$ cat src/rtl/hdmi_vpg_param.sv
`default_nettype none
// ============================================================================
// Module   : hdmi_vpg_param
// Purpose  : Parametrised HDMI video pattern generator. Produces programmable
//            DE/HS/VS timing and one of four test patterns on a parallel RGB
//            bus in the pixel-clock domain. Pattern changes take effect only
//            at the frame origin (h=0, v=0), so a frame is never torn.
// Ports    : clk         - pixel clock
//            reset       - asynchronous, active-high reset
//            mode[1:0]   - 0 colour bars, 1 gradient, 2 grid, 3 moving box
//            de          - data enable, high during the active region
//            hs / vs     - syncs at HS_POL / VS_POL active level
//            vga_r/g/b   - pixel colour, COLOR_W bits per channel
//            frame_start - one-cycle pulse coincident with pixel (0,0)
// Config   : define VPG_MOVING_BOX_EN to build the bouncing red box for
//            mode 3; otherwise mode 3 is a flat mid-grey field and the box
//            position registers are not built.
// Revision : 1.0 - initial release
// ============================================================================
module hdmi_vpg_param #(
    parameter int H_ACTIVE = 640,
    parameter int H_FP     = 16,
    parameter int H_SYNC   = 96,
    parameter int H_BP     = 48,
    parameter int V_ACTIVE = 480,
    parameter int V_FP     = 10,
    parameter int V_SYNC   = 2,
    parameter int V_BP     = 33,
    parameter bit HS_POL   = 1'b0,
    parameter bit VS_POL   = 1'b0,
    parameter int COLOR_W  = 8,
    parameter int GRID     = 32,
    parameter int BOX      = 32
) (
    input  logic               clk,
    input  logic               reset,
    input  logic [1:0]         mode,
    output logic               de,
    output logic               hs,
    output logic               vs,
    output logic [COLOR_W-1:0] vga_r,
    output logic [COLOR_W-1:0] vga_g,
    output logic [COLOR_W-1:0] vga_b,
    output logic               frame_start
);

    localparam int c_h_total = H_ACTIVE + H_FP + H_SYNC + H_BP;
    localparam int c_v_total = V_ACTIVE + V_FP + V_SYNC + V_BP;
    localparam int c_hw      = $clog2(c_h_total);
    localparam int c_vw      = $clog2(c_v_total);

    localparam logic [c_hw-1:0] c_h_one  = c_hw'(1);
    localparam logic [c_vw-1:0] c_v_one  = c_vw'(1);
    localparam logic [c_hw-1:0] c_h_last = c_hw'(c_h_total - 1);
    localparam logic [c_vw-1:0] c_v_last = c_vw'(c_v_total - 1);
    localparam logic [c_hw-1:0] c_h_act  = c_hw'(H_ACTIVE);
    localparam logic [c_vw-1:0] c_v_act  = c_vw'(V_ACTIVE);
    localparam logic [c_hw-1:0] c_h_edge = c_hw'(H_ACTIVE - 1);
    localparam logic [c_vw-1:0] c_v_edge = c_vw'(V_ACTIVE - 1);

    // Sync window bounds carry one extra bit so an end bound equal to the
    // total count cannot alias back to zero.
    localparam logic [c_hw:0] c_hs_beg = (c_hw+1)'(H_ACTIVE + H_FP);
    localparam logic [c_hw:0] c_hs_end = (c_hw+1)'(H_ACTIVE + H_FP + H_SYNC);
    localparam logic [c_vw:0] c_vs_beg = (c_vw+1)'(V_ACTIVE + V_FP);
    localparam logic [c_vw:0] c_vs_end = (c_vw+1)'(V_ACTIVE + V_FP + V_SYNC);

    // Bar width never drops below one pixel for very narrow rasters.
    localparam int              c_bar_w_int = (H_ACTIVE >= 8) ? (H_ACTIVE / 8) : 1;
    localparam logic [c_hw-1:0] c_bar_w     = c_hw'(c_bar_w_int);
    localparam logic [c_hw-1:0] c_bar_last  = c_hw'(7);

    // GRID is a power of two, so "mod GRID == 0" is a mask test.
    localparam logic [c_hw-1:0] c_grid_hmask = c_hw'(GRID - 1);
    localparam logic [c_vw-1:0] c_grid_vmask = c_vw'(GRID - 1);

    localparam logic [COLOR_W-1:0] c_ones = '1;
    localparam logic [COLOR_W-1:0] c_zero = '0;
    localparam logic [COLOR_W-1:0] c_grey = {1'b1, {(COLOR_W-1){1'b0}}};

    localparam logic [1:0] c_mode_bars = 2'd0;
    localparam logic [1:0] c_mode_grad = 2'd1;
    localparam logic [1:0] c_mode_grid = 2'd2;

    // ------------------------------------------------------------------
    // Raster counters
    // ------------------------------------------------------------------
    logic [c_hw-1:0] r_h;
    logic [c_vw-1:0] r_v;
    logic            w_h_wrap;
    logic            w_v_wrap;

    assign w_h_wrap = (r_h == c_h_last);
    assign w_v_wrap = (r_v == c_v_last);

    always_ff @(posedge clk or posedge reset) begin
        if (reset) begin
            r_h <= '0;
            r_v <= '0;
        end else begin
            r_h <= w_h_wrap ? '0 : (r_h + c_h_one);
            if (w_h_wrap) begin
                r_v <= w_v_wrap ? '0 : (r_v + c_v_one);
            end
        end
    end

    // ------------------------------------------------------------------
    // Mode capture: at the origin the live input is used directly, so a
    // change landing exactly on (0,0) already drives that first pixel.
    // ------------------------------------------------------------------
    logic [1:0] r_mode_q;
    logic [1:0] w_mode;
    logic       w_origin;

    assign w_origin = (r_h == '0) && (r_v == '0);
    assign w_mode   = w_origin ? mode : r_mode_q;

    always_ff @(posedge clk or posedge reset) begin
        if (reset) begin
            r_mode_q <= 2'd0;
        end else if (w_origin) begin
            r_mode_q <= mode;
        end
    end

    // ------------------------------------------------------------------
    // Timing decode
    // ------------------------------------------------------------------
    logic w_active;
    logic w_hs_act;
    logic w_vs_act;

    assign w_active = (r_h < c_h_act) && (r_v < c_v_act);
    assign w_hs_act = ({1'b0, r_h} >= c_hs_beg) && ({1'b0, r_h} < c_hs_end);
    assign w_vs_act = ({1'b0, r_v} >= c_vs_beg) && ({1'b0, r_v} < c_vs_end);

    // ------------------------------------------------------------------
    // Pattern sources
    // ------------------------------------------------------------------
    logic [c_hw-1:0]    w_bar_q;
    logic [2:0]         w_bar_idx;
    logic [COLOR_W-1:0] w_gh;
    logic [COLOR_W-1:0] w_gv;
    logic               w_grid_on;

    assign w_bar_q   = r_h / c_bar_w;
    assign w_bar_idx = (w_bar_q > c_bar_last) ? 3'd7 : w_bar_q[2:0];

    // Casting to COLOR_W truncates or zero-extends, giving mod 2^COLOR_W.
    assign w_gh = COLOR_W'(r_h);
    assign w_gv = COLOR_W'(r_v);

    assign w_grid_on = ((r_h & c_grid_hmask) == '0) || ((r_v & c_grid_vmask) == '0)
                     || (r_h == c_h_edge) || (r_v == c_v_edge);

`ifdef VPG_MOVING_BOX_EN
    localparam logic [c_hw-1:0] c_bx_max = c_hw'(H_ACTIVE - BOX);
    localparam logic [c_vw-1:0] c_by_max = c_vw'(V_ACTIVE - BOX);
    localparam logic [c_hw-1:0] c_box_h  = c_hw'(BOX);
    localparam logic [c_vw-1:0] c_box_v  = c_vw'(BOX);

    logic [c_hw-1:0] r_bx;
    logic [c_vw-1:0] r_by;
    logic            r_bx_dn;      // 1 = moving towards 0
    logic            r_by_dn;
    logic [c_hw-1:0] w_bx_next;
    logic [c_vw-1:0] w_by_next;
    logic            w_box_upd;
    logic            w_box_in;

    // Update on the first blanking line so the new position is stable
    // before the next active region starts.
    assign w_box_upd = (r_h == '0) && (r_v == c_v_act);
    assign w_bx_next = r_bx_dn ? (r_bx - c_h_one) : (r_bx + c_h_one);
    assign w_by_next = r_by_dn ? (r_by - c_v_one) : (r_by + c_v_one);

    always_ff @(posedge clk or posedge reset) begin
        if (reset) begin
            r_bx    <= '0;
            r_by    <= '0;
            r_bx_dn <= 1'b0;
            r_by_dn <= 1'b0;
        end else if (w_box_upd) begin
            r_bx <= w_bx_next;
            r_by <= w_by_next;
            // Reverse on arrival at an end stop so the next step bounces.
            if (w_bx_next == c_bx_max) begin
                r_bx_dn <= 1'b1;
            end else if (w_bx_next == '0) begin
                r_bx_dn <= 1'b0;
            end
            if (w_by_next == c_by_max) begin
                r_by_dn <= 1'b1;
            end else if (w_by_next == '0) begin
                r_by_dn <= 1'b0;
            end
        end
    end

    assign w_box_in = (r_h >= r_bx) && (r_h < (r_bx + c_box_h))
                   && (r_v >= r_by) && (r_v < (r_by + c_box_v));
`endif

    // ------------------------------------------------------------------
    // Pixel select
    // ------------------------------------------------------------------
    logic [COLOR_W-1:0] w_r;
    logic [COLOR_W-1:0] w_g;
    logic [COLOR_W-1:0] w_b;

    always_comb begin
        w_r = c_zero;
        w_g = c_zero;
        w_b = c_zero;
        if (w_active) begin
            case (w_mode)
                c_mode_bars: begin
                    // Bar order white..black maps onto inverted index bits.
                    w_r = {COLOR_W{~w_bar_idx[1]}};
                    w_g = {COLOR_W{~w_bar_idx[2]}};
                    w_b = {COLOR_W{~w_bar_idx[0]}};
                end
                c_mode_grad: begin
                    w_r = w_gh;
                    w_g = w_gv;
                    w_b = w_gh + w_gv;
                end
                c_mode_grid: begin
                    w_r = w_grid_on ? c_ones : c_zero;
                    w_g = w_grid_on ? c_ones : c_zero;
                    w_b = w_grid_on ? c_ones : c_zero;
                end
                default: begin
`ifdef VPG_MOVING_BOX_EN
                    w_r = w_box_in ? c_ones : c_grey;
                    w_g = w_box_in ? c_zero : c_grey;
                    w_b = w_box_in ? c_zero : c_grey;
`else
                    w_r = c_grey;
                    w_g = c_grey;
                    w_b = c_grey;
`endif
                end
            endcase
        end
    end

    // ------------------------------------------------------------------
    // Output registers: one clock behind the counters, all aligned.
    // ------------------------------------------------------------------
    logic               r_de;
    logic               r_hs;
    logic               r_vs;
    logic               r_fs;
    logic [COLOR_W-1:0] r_r;
    logic [COLOR_W-1:0] r_g;
    logic [COLOR_W-1:0] r_b;

    always_ff @(posedge clk or posedge reset) begin
        if (reset) begin
            r_de <= 1'b0;
            r_hs <= ~HS_POL;
            r_vs <= ~VS_POL;
            r_fs <= 1'b0;
            r_r  <= c_zero;
            r_g  <= c_zero;
            r_b  <= c_zero;
        end else begin
            r_de <= w_active;
            r_hs <= w_hs_act ? HS_POL : ~HS_POL;
            r_vs <= w_vs_act ? VS_POL : ~VS_POL;
            r_fs <= w_origin;
            r_r  <= w_r;
            r_g  <= w_g;
            r_b  <= w_b;
        end
    end

    assign de          = r_de;
    assign hs          = r_hs;
    assign vs          = r_vs;
    assign frame_start = r_fs;
    assign vga_r       = r_r;
    assign vga_g       = r_g;
    assign vga_b       = r_b;

endmodule
`default_nettype wire

$ cat config.mk
export PLATFORM = ihp-sg13g2
export DESIGN_NAME = hdmi_vpg_param
export DESIGN_NICKNAME = d
export VERILOG_FILES = /design/src/rtl/hdmi_vpg_param.sv
export SDC_FILE = /design/constraint.sdc
export NUM_CORES = 1
export LEC_CHECK = 0
export BUFFER_PORTS_ARGS = -buffer_cell sg13g2_buf_4
export CORE_MARGIN = 17
export CORE_UTILIZATION = 49
export DETAILED_ROUTE_END_ITERATION = 12
export PLACE_DENSITY = 0.74
export SYNTH_ARGS = -nofsm -noshare
export SYNTH_HDL_FRONTEND = slang
export SYNTH_SLANG_ARGS = --single-unit
$ cat constraint.sdc
create_clock -name clk -period 1.9 [get_ports clk]
set_input_delay 0.475 -clock clk [delete_from_list [all_inputs] [get_ports clk]]
set_output_delay 0.475 -clock clk [all_outputs]
set_load 0.02 [all_outputs]
==> flow_metrics.tcl, run 1 <==
set metrics [dict create \
    ys_types 31 \
    yosys_register_bits 50 \
    postCtsSetupBuffers 0 \
    root_buffer "buf_4" \
    cp_max_fo 8 \
    cpMaxStageDelayCell "dfrbpq_1" \
    r2r_start "r_h[1]" \
    synth_fp_nets 304 \
    power.switching_uw 311 \
    crit_type "reg -> reg" \
    final.min_clock_period_ns 1.73 \
    rr_worst_depth 7 \
    die_h_um 136 \
    ioPinCount 32 \
    diodes 0 \
    setup_viol 0 \
    antenna_left 0 \
    ir_drop_mv 3.81 \
    nets 354 \
    seqPwrFrac_pct 72.4 \
    place_hpwl_um 6350 \
    drv_fanout 0 \
    fmax_mhz 578 \
    skew_ns 0.00920 \
    status "complete, no violations" \
    final_cell_area_um2 5620 \
    viasPerCell 6.06 \
    maxSlewViolCount 0 \
    worst_pin_slew_ns 0.325 \
    setup_tns_ns 0 \
    leakage_nw 303 \
    drc_errors 0 \
    reg2reg_slack_ns 0.17 \
    grt_max_degree 9 \
    power.density_nw_per_um2 354 \
    cts_resized 0 \
    grt_pass1_wl_um 13300 \
    grt-ovfl-total 0 \
    cp-end-kind "register" \
    required_ns 2.01 \
    internal-power_mw 1.68 \
    fin_crit_sh_pct 91.0 \
    place_congestion 0.436 \
    die_area_um2 18500 \
    clkLatencyLatePin_ns 0.24 \
    fin_util_pct 56.2 \
    wl_per_cell_um 23.0 \
    clk_path_buf_depth 2 \
    r2r-end "vga_r[1]" \
    clk_pin_slew_worst_paths_ns 0.05 \
    rsz0062_at_grt "false" \
    syn-mean-instance-area_um2 17.0 \
    vias 2145 \
    std_cell_rows 26 \
    arrival_ns 1.83 \
    yosysSeqAreaShare_pct 47.9 \
    synthCells 300 \
    dieWidth_um 136 \
    netlist_area_um2 5110 \
    initial_core_util_pct 51.1 \
    drive_gt1_share_pct 18.4 \
    startpoint "r_h[1]" \
    cts_hold_buffers 0 \
    wl_um 8150 \
    antenna_found_initial 0 \
    synth_top_area_share_pct 47.9 \
    layout_commonest_cell "dfrbpq_1" \
    area_growth_syn_to_layout_pct 10.0 \
    clock_sinks 50 \
    cp-endpoint "vga_r[1]" \
    critPathMaxStageDelay_ns 0.26 \
    placed_cell_area_um2 5460 \
    drt-initial-drc-count 110 \
    max-slew-margin-rel_pct 87.1 \
    tritoncts "built" \
    maxCapViolCount 0 \
    cts_buffers 9 \
    dr.pass1.iters 4 \
    core_um2 10000 \
    pwr-share-clk_pct 20.8 \
    crit_chain "nor4_1 > nand4_1 > nor3_2 > mux2_1 > and3_1 > nor2_2 > a21oi_2" \
    totalPowerFinal_mw 1.99 \
    pwr-share-comb_pct 6.7 \
    cts_htree_levels 3 \
    grt_usage_pct 6.39 \
    synth_ff_type "dfrbpq_1" \
    mostFrequentLayoutCells "dfrbpq_1 (50), buf_4 (41), nand2_1 (35)" \
    yosys.area.top_type "dfrbpq_1" \
    worstSetupStartpointType "register" \
    synthTopCellsByArea "dfrbpq_1 (48%), xnor2_1 (6.0%), nand2_1 (5.0%)" \
    tap_cells 0 \
    hold_violations 0 \
    p_sw_share_pct 15.6 \
    yosysWarnings 1 \
    first_global_vias 2193 \
    hp-class "reg -> reg" \
    io_buffers 31 \
]
## registers in the layout, indices dropped and copies added, names as in the netlist
name / cells
r_mode_q: 2
vga_g: 8
de: 1
r_h: 10
r_v: 10
hs: 1
vga_r: 8
frame_start: 1
vs: 1
vga_b: 8
## area by class of cell
| type | instances | area (um2) |
|---|---|---|
| clock buffer | 9 | 131 |
| clock inverter | 6 | 32.7 |
| fill | 549 | 4380 |
| inverter | 13 | 70.8 |
| multi-input combinational | 215 | 2260 |
| sequential | 50 | 2450 |
| timing repair buffer | 61 | 679 |
## layer usage
metal | vias up | wire [um] | track usage, % | share of wire, %
Metal2 | 955 | 4520 | 17.0 | 56
Metal5 | - | 5 | 0 | 0.061
Metal3 | 29 | 3460 | 9.39 | 43
Metal1 | 1159 | - | - | -
Metal4 | 2 | 154 | 0.102 | 1.9
## power by group through the flow
stage               clock, mW  combinational [mW]  sequential (mW)
detailed placement          0               0.137             1.46
CTS                     0.425               0.137             1.44
finish                  0.415               0.134             1.44
global placement            0               0.134             1.46
global route            0.461               0.145             1.44
floorplan                   0              0.0482             1.48
## critical path, delay by kind of cell, from the launching register on
kind            cells  cell delay, ns
compound gates      1            0.10
flops               1            0.26
mux                 1            0.26
simple gates        5            0.99
## logic make-up after synthesis
| group | synth area share [%] |
|---|---|
| AO/OA/AOI/OAI | 13.3 |
| multiplexers | 1.78 |
| AND/OR/NAND/NOR | 21.4 |
| XOR/XNOR | 7.67 |
| flip-flops | 47.9 |
| buffers and inverters | 7.85 |
## synthesized netlist by cell type (6+ instances only)
master    count
nor3_1        7
and2_1        6
nor2_1       21
xnor2_1      21
nand2_1      35
a21oi_1      18
dfrbpq_1     50
a22oi_1       7
buf_8         8
inv_1        13
o21ai_1      11
nand3_1      12
nor2b_1       8
or2_1         7
buf_1         7
xor2_1        6
a21oi_2      15
## worst min path at each step
stage / from / endpoint / slack, ns / cells after the start
3_3_place_gp: r_v[8] / r_v[8] / 0.28 / 1
5_1_grt: r_v[8] / r_v[8] / 0.33 / 1
6_report: r_v[8] / r_v[8] / 0.31 / 1
4_1_cts: r_v[8] / r_v[8] / 0.31 / 1
3_5_place_dp: r_v[8] / r_v[8] / 0.29 / 1
2_1_floorplan: r_v[8] / r_v[8] / 0.27 / 1
## stage by stage
step                hold slack [ns]  setup slack (ns)  std cells
finish                        0.306             0.171        354
global route                  0.334            0.0160        354
CTS                           0.305             0.191        354
detailed placement            0.292             0.213        339
global placement              0.282             0.265        339
floorplan                     0.266             0.343        300
Power figures use the tool's default switching activity.
==> run 2, diff against run 1 <==
Settings changed: CELL_PAD_IN_SITES_DETAIL_PLACEMENT set to 0, CELL_PAD_IN_SITES_GLOBAL_PLACEMENT set to 2, CORE_UTILIZATION 49 to 40, CTS_BUF_LIST set to sg13g2_buf_16, PLACE_DENSITY 0.74 to 0.86.
==> flow_metrics.tcl, run 2 (synthesized netlist as in run 1, its figures left out) <==
set metrics [dict create \
    crit_family "simple AND/OR/NAND/NOR gates" \
    area_growth_syn_to_layout_pct 16.2 \
    cp-end-kind "register" \
    r2r_start "r_v[7]" \
    root_buffer "buf_16" \
    skew_ns 0.00307 \
    internal-power_mw 2.20 \
    cp_max_fo 7 \
    final_cell_area_um2 5940 \
    nets 361 \
    setup_viol 0 \
    grt_pass1_wl_um 13900 \
    top_usage_layer "Metal2" \
    worst-path-buf-inv 1 \
    metal3_length_um 3840 \
    cts_htree_levels 3 \
    grt_usage_pct 5.71 \
    pwr-share-clk_pct 39.2 \
    setup_slack_ns 0.218 \
    dieWidth_um 147 \
    postCtsSetupBuffers 0 \
    clock_sinks 50 \
    use_metal3_pct 9.02 \
    antenna_found_initial 0 \
    ir_drop_mv 5.91 \
    fmax_mhz 595 \
    crit_chain "nor4_1 > nand4_1 > nor3_2 > buf_1 > mux2_1 > nor2_1 > nor2_2 > a21oi_2" \
    leakage_nw 434 \
    grt-ovfl-total 0 \
    initial_core_util_pct 41.5 \
    seqCellArea_um2 2450 \
    drc_errors 0 \
    hold_violations 0 \
    critPathMaxStageDelay_ns 0.27 \
    multi_input_area_um2 2260 \
    setup_tns_ns 0 \
    required_ns 1.93 \
    viasPerCell 6.09 \
    status "complete, no violations" \
    dp_slack_ns 0.222 \
    antenna_left 0 \
    ioPinCount 32 \
    core_um2 12300 \
    layout_commonest_cell "dfrbpq_1" \
    maxSlewViolCount 0 \
    die_h_um 147 \
    pwr-share-comb_pct 5.1 \
    mostFrequentLayoutCells "dfrbpq_1 (50), buf_1 (37), nand2_1 (35)" \
    fin_util_pct 48.2 \
    wl_um 8590 \
    grt_util_metal2_pct 14.4 \
    worstSetupStartpointType "register" \
    placed_cell_area_um2 5500 \
    crit_type "reg -> reg" \
    io_buffers 31 \
    diodes 0 \
    tap_cells 0 \
    clk_path_buf_depth 2 \
    worst_pin_slew_ns 0.323 \
    arrival_ns 1.72 \
    place_hpwl_um 6650 \
    first_global_vias 2212 \
    metal4_length_um 90 \
    power.density_nw_per_um2 438 \
    power.switching_uw 400 \
    grt_max_degree 9 \
    drv_fanout 0 \
    cts_resized 0 \
    maxCapViolCount 0 \
    wl_metal2_um 4650 \
    startpoint "r_v[7]" \
    rsz0062_at_grt "false" \
    p_sw_share_pct 15.4 \
    wl_per_cell_um 23.8 \
    grt_util_metal4_pct 0 \
    max-slew-margin-rel_pct 87.1 \
    std_cell_rows 29 \
    drt-initial-drc-count 165 \
    dr.pass1.iters 4 \
    cpMaxStageDelayCell "nor4_1" \
    drive_gt1_share_pct 17.2 \
    top_regs "r_h x10, r_v x10" \
    vias 2197 \
    die_area_um2 21600 \
    fin_crit_sh_pct 88.5 \
    min_from "r_v[8]" \
    cts_hold_buffers 0 \
    clkLatencyLatePin_ns 0.16 \
    hp-class "reg -> reg" \
    final.min_clock_period_ns 1.68 \
    seqPwrFrac_pct 55.7 \
    clk_pin_slew_worst_paths_ns 0.02 \
    cts_buffers 9 \
    nFillCells 720 \
    tritoncts "built" \
    place_congestion 0.436 \
]
-- run 2: cell count changes in the layout (fill, tap and decap cells not counted) --
cell	delta
buf_16	+9
buf_2	-2
buf_4	-10
buf_1	+10
-- run 2: area by class of cell --
class	count	area share [%]
multi-input combinational	215	38.0
timing repair buffer	68	12.1
inverter	13	1.19
clock inverter	6	0.550
clock buffer	9	6.87
sequential	50	41.2
-- run 2: per-stage QoR --
step	hold WS, ns	std cells	power (mW)
3_3_place_gp	0.285	346	1.59
2_1_floorplan	0.266	300	1.53
5_1_grt	0.327	361	2.67
6_report	0.303	361	2.60
4_1_cts	0.307	361	2.62
3_5_place_dp	0.296	346	1.60
-- run 2: final timing paths --
path,end,slack (ns),depth (start not counted)
worst max-delay path,vga_b[1],0.22,8
worst min-delay path,r_v[8],0.30,1
min in group asynchronous,de,0.72,3
max in group asynchronous,r_v[8],0.84,4
worst max register to register,vga_b[1],0.22,8
worst min register to register,r_v[8],0.30,1
-- run 2: power groups by stage --
| stage | Combinational [mW] | Sequential, mW | Clock [mW] |
|---|---|---|---|
| final | 0.133 | 1.45 | 1.02 |
| after global routing | 0.145 | 1.45 | 1.08 |
| after CTS | 0.137 | 1.45 | 1.04 |
| after detailed placement | 0.136 | 1.46 | 0 |
| after global placement | 0.135 | 1.46 | 0 |
| after floorplan | 0.0482 | 1.48 | 0 |
-- run 2: layer usage --
layer | vias up | share of wire [%]
Metal1 | 1180 | -
Metal2 | 994 | 54
Metal4 | 0 | 1.0
Metal3 | 23 | 45
Metal5 | - | 0
==> run 3, diff against run 2 <==
==> constraint.sdc (replaced) <==
create_clock -name clk -period 1.9 [get_ports clk]
set_input_delay 0.38 -clock clk [delete_from_list [all_inputs] [get_ports clk]]
set_output_delay 0.38 -clock clk [all_outputs]
set_load 0.02 [all_outputs]
==> flow_metrics.tcl, run 3 (synthesized netlist as in run 1, its figures left out) <==
set metrics [dict create \
    dieWidth_um 147 \
    hold_violations 0 \
    leakage_nw 435 \
    worst_pin_slew_ns 0.338 \
    metal4_length_um 75 \
    mostFrequentLayoutCells "dfrbpq_1 (50), buf_1 (37), nand2_1 (35)" \
    top_regs "r_h x10, r_v x10" \
    layout_commonest_cell "dfrbpq_1" \
    wl_um 8620 \
    fin_crit_sh_pct 86.7 \
    hp-class "reg -> reg" \
    tap_cells 0 \
    wl_metal2_um 4700 \
    metal3_length_um 3840 \
    clock_sinks 50 \
    ioPinCount 32 \
    cts_hold_buffers 0 \
    rsz0062_at_grt "false" \
    drv_fanout 0 \
    internal-power_mw 2.20 \
    std_cell_rows 29 \
    whs_ns 0.293 \
    first_global_vias 2230 \
    clk_pin_slew_worst_paths_ns 0.02 \
    seqCellArea_um2 2450 \
    place_hpwl_um 6730 \
    setup_viol 0 \
    grt_max_degree 9 \
    dp.cells 346 \
    skew_ns 0.00427 \
    core_um2 12300 \
    power.density_nw_per_um2 437 \
    cts_htree_levels 3 \
    postCtsSetupBuffers 0 \
    dr.pass1.iters 4 \
    maxCapViolCount 0 \
    place_congestion 0.436 \
    viasPerCell 6.03 \
    max-slew-margin-rel_pct 86.5 \
    pwr-share-comb_pct 5.1 \
    tritoncts "built" \
    final.min_clock_period_ns 1.65 \
    io_buffers 31 \
    status "complete, no violations" \
    ir_drop_mv 8.11 \
    grt_usage_pct 5.74 \
    cts_resized 0 \
    arrival_ns 1.68 \
    drc_errors 0 \
    nets 361 \
    area_growth_syn_to_layout_pct 16.2 \
    die_h_um 147 \
    clk_path_buf_depth 2 \
    clkLatencyLatePin_ns 0.16 \
    setup_tns_ns 0 \
    vias 2178 \
    grt_pass1_wl_um 13900 \
    final_cell_area_um2 5940 \
    pwr-share-clk_pct 39.0 \
    setup_slack_ns 0.252 \
    die_area_um2 21600 \
    multi_input_area_um2 2260 \
    grt-ovfl-total 0 \
    wl_per_cell_um 23.9 \
    p_sw_share_pct 15.1 \
    drive_gt1_share_pct 17.2 \
    worstSetupStartpointType "register" \
    cp_max_fo 7 \
    diodes 0 \
    required_ns 1.93 \
    dp_slack_ns 0.254 \
    initial_core_util_pct 41.5 \
    antenna_found_initial 0 \
    placed_cell_area_um2 5500 \
    seqPwrFrac_pct 55.9 \
    root_buffer "buf_16" \
    antenna_left 0 \
    fmax_mhz 607 \
    maxSlewViolCount 0 \
    cp-end-kind "register" \
    fin_cells 361 \
    nFillCells 717 \
    drt-initial-drc-count 127 \
    power.switching_uw 391 \
    cts_buffers 9 \
    crit_type "reg -> reg" \
]
[run 3: worst max-delay path: stages (launching register included)]
cell and delay [ns]:
dfrbpq_1 0.23, nor4_1 0.24, nand4_1 0.18, nor3_2 0.19, buf_1 0.19, mux2_1 0.14
nor2_1 0.05, nor2_2 0.20, a21oi_2 0.10
[run 3: area by class of cell]
type,instances,share of cell area [%]
flip-flops and latches,50,41.2
multi-input cells,215,38.0
inverters,13,1.19
clock inverters,6,0.550
repair buffers,68,12.1
clock buffers,9,6.87
[run 3: worst paths after layout]
check,start,endpoint,slack [ns],cells after the start
max,r_v[7],vga_b[0],0.25,8
min,r_v[8],r_v[8],0.29,1
max reg2reg,r_v[7],vga_b[0],0.25,8
min reg2reg,r_v[8],r_v[8],0.29,1
max in group asynchronous,reset,r_h[0],0.93,4
min in group asynchronous,reset,de,0.62,3
[run 3: per-layer routing]
metal | vias to the layer above | share of wire (%) | global-route usage, %
Metal4 | 2 | 0.87 | 0.0639
Metal3 | 23 | 44 | 9.04
Metal1 | 1178 | - | -
Metal5 | - | 0.16 | 0
Metal2 | 975 | 54 | 14.5
[run 3: metrics by stage]
| stage | utilization, % | power [mW] |
|---|---|---|
| 6_report | 48.2 | 2.59 |
| 5_1_grt | 48.2 | 2.67 |
| 4_1_cts | 48.2 | 2.61 |
| 3_5_place_dp | 44.7 | 1.60 |
| 3_3_place_gp | 44.7 | 1.59 |
| 2_1_floorplan | - | 1.53 |
[run 3: power by group through the flow]
stage	Sequential (mW)	Clock (mW)	Combinational, mW
4_1_cts	1.45	1.03	0.137
2_1_floorplan	1.48	0	0.0482
3_5_place_dp	1.46	0	0.136
3_3_place_gp	1.46	0	0.135
6_report	1.45	1.01	0.133
5_1_grt	1.45	1.07	0.146
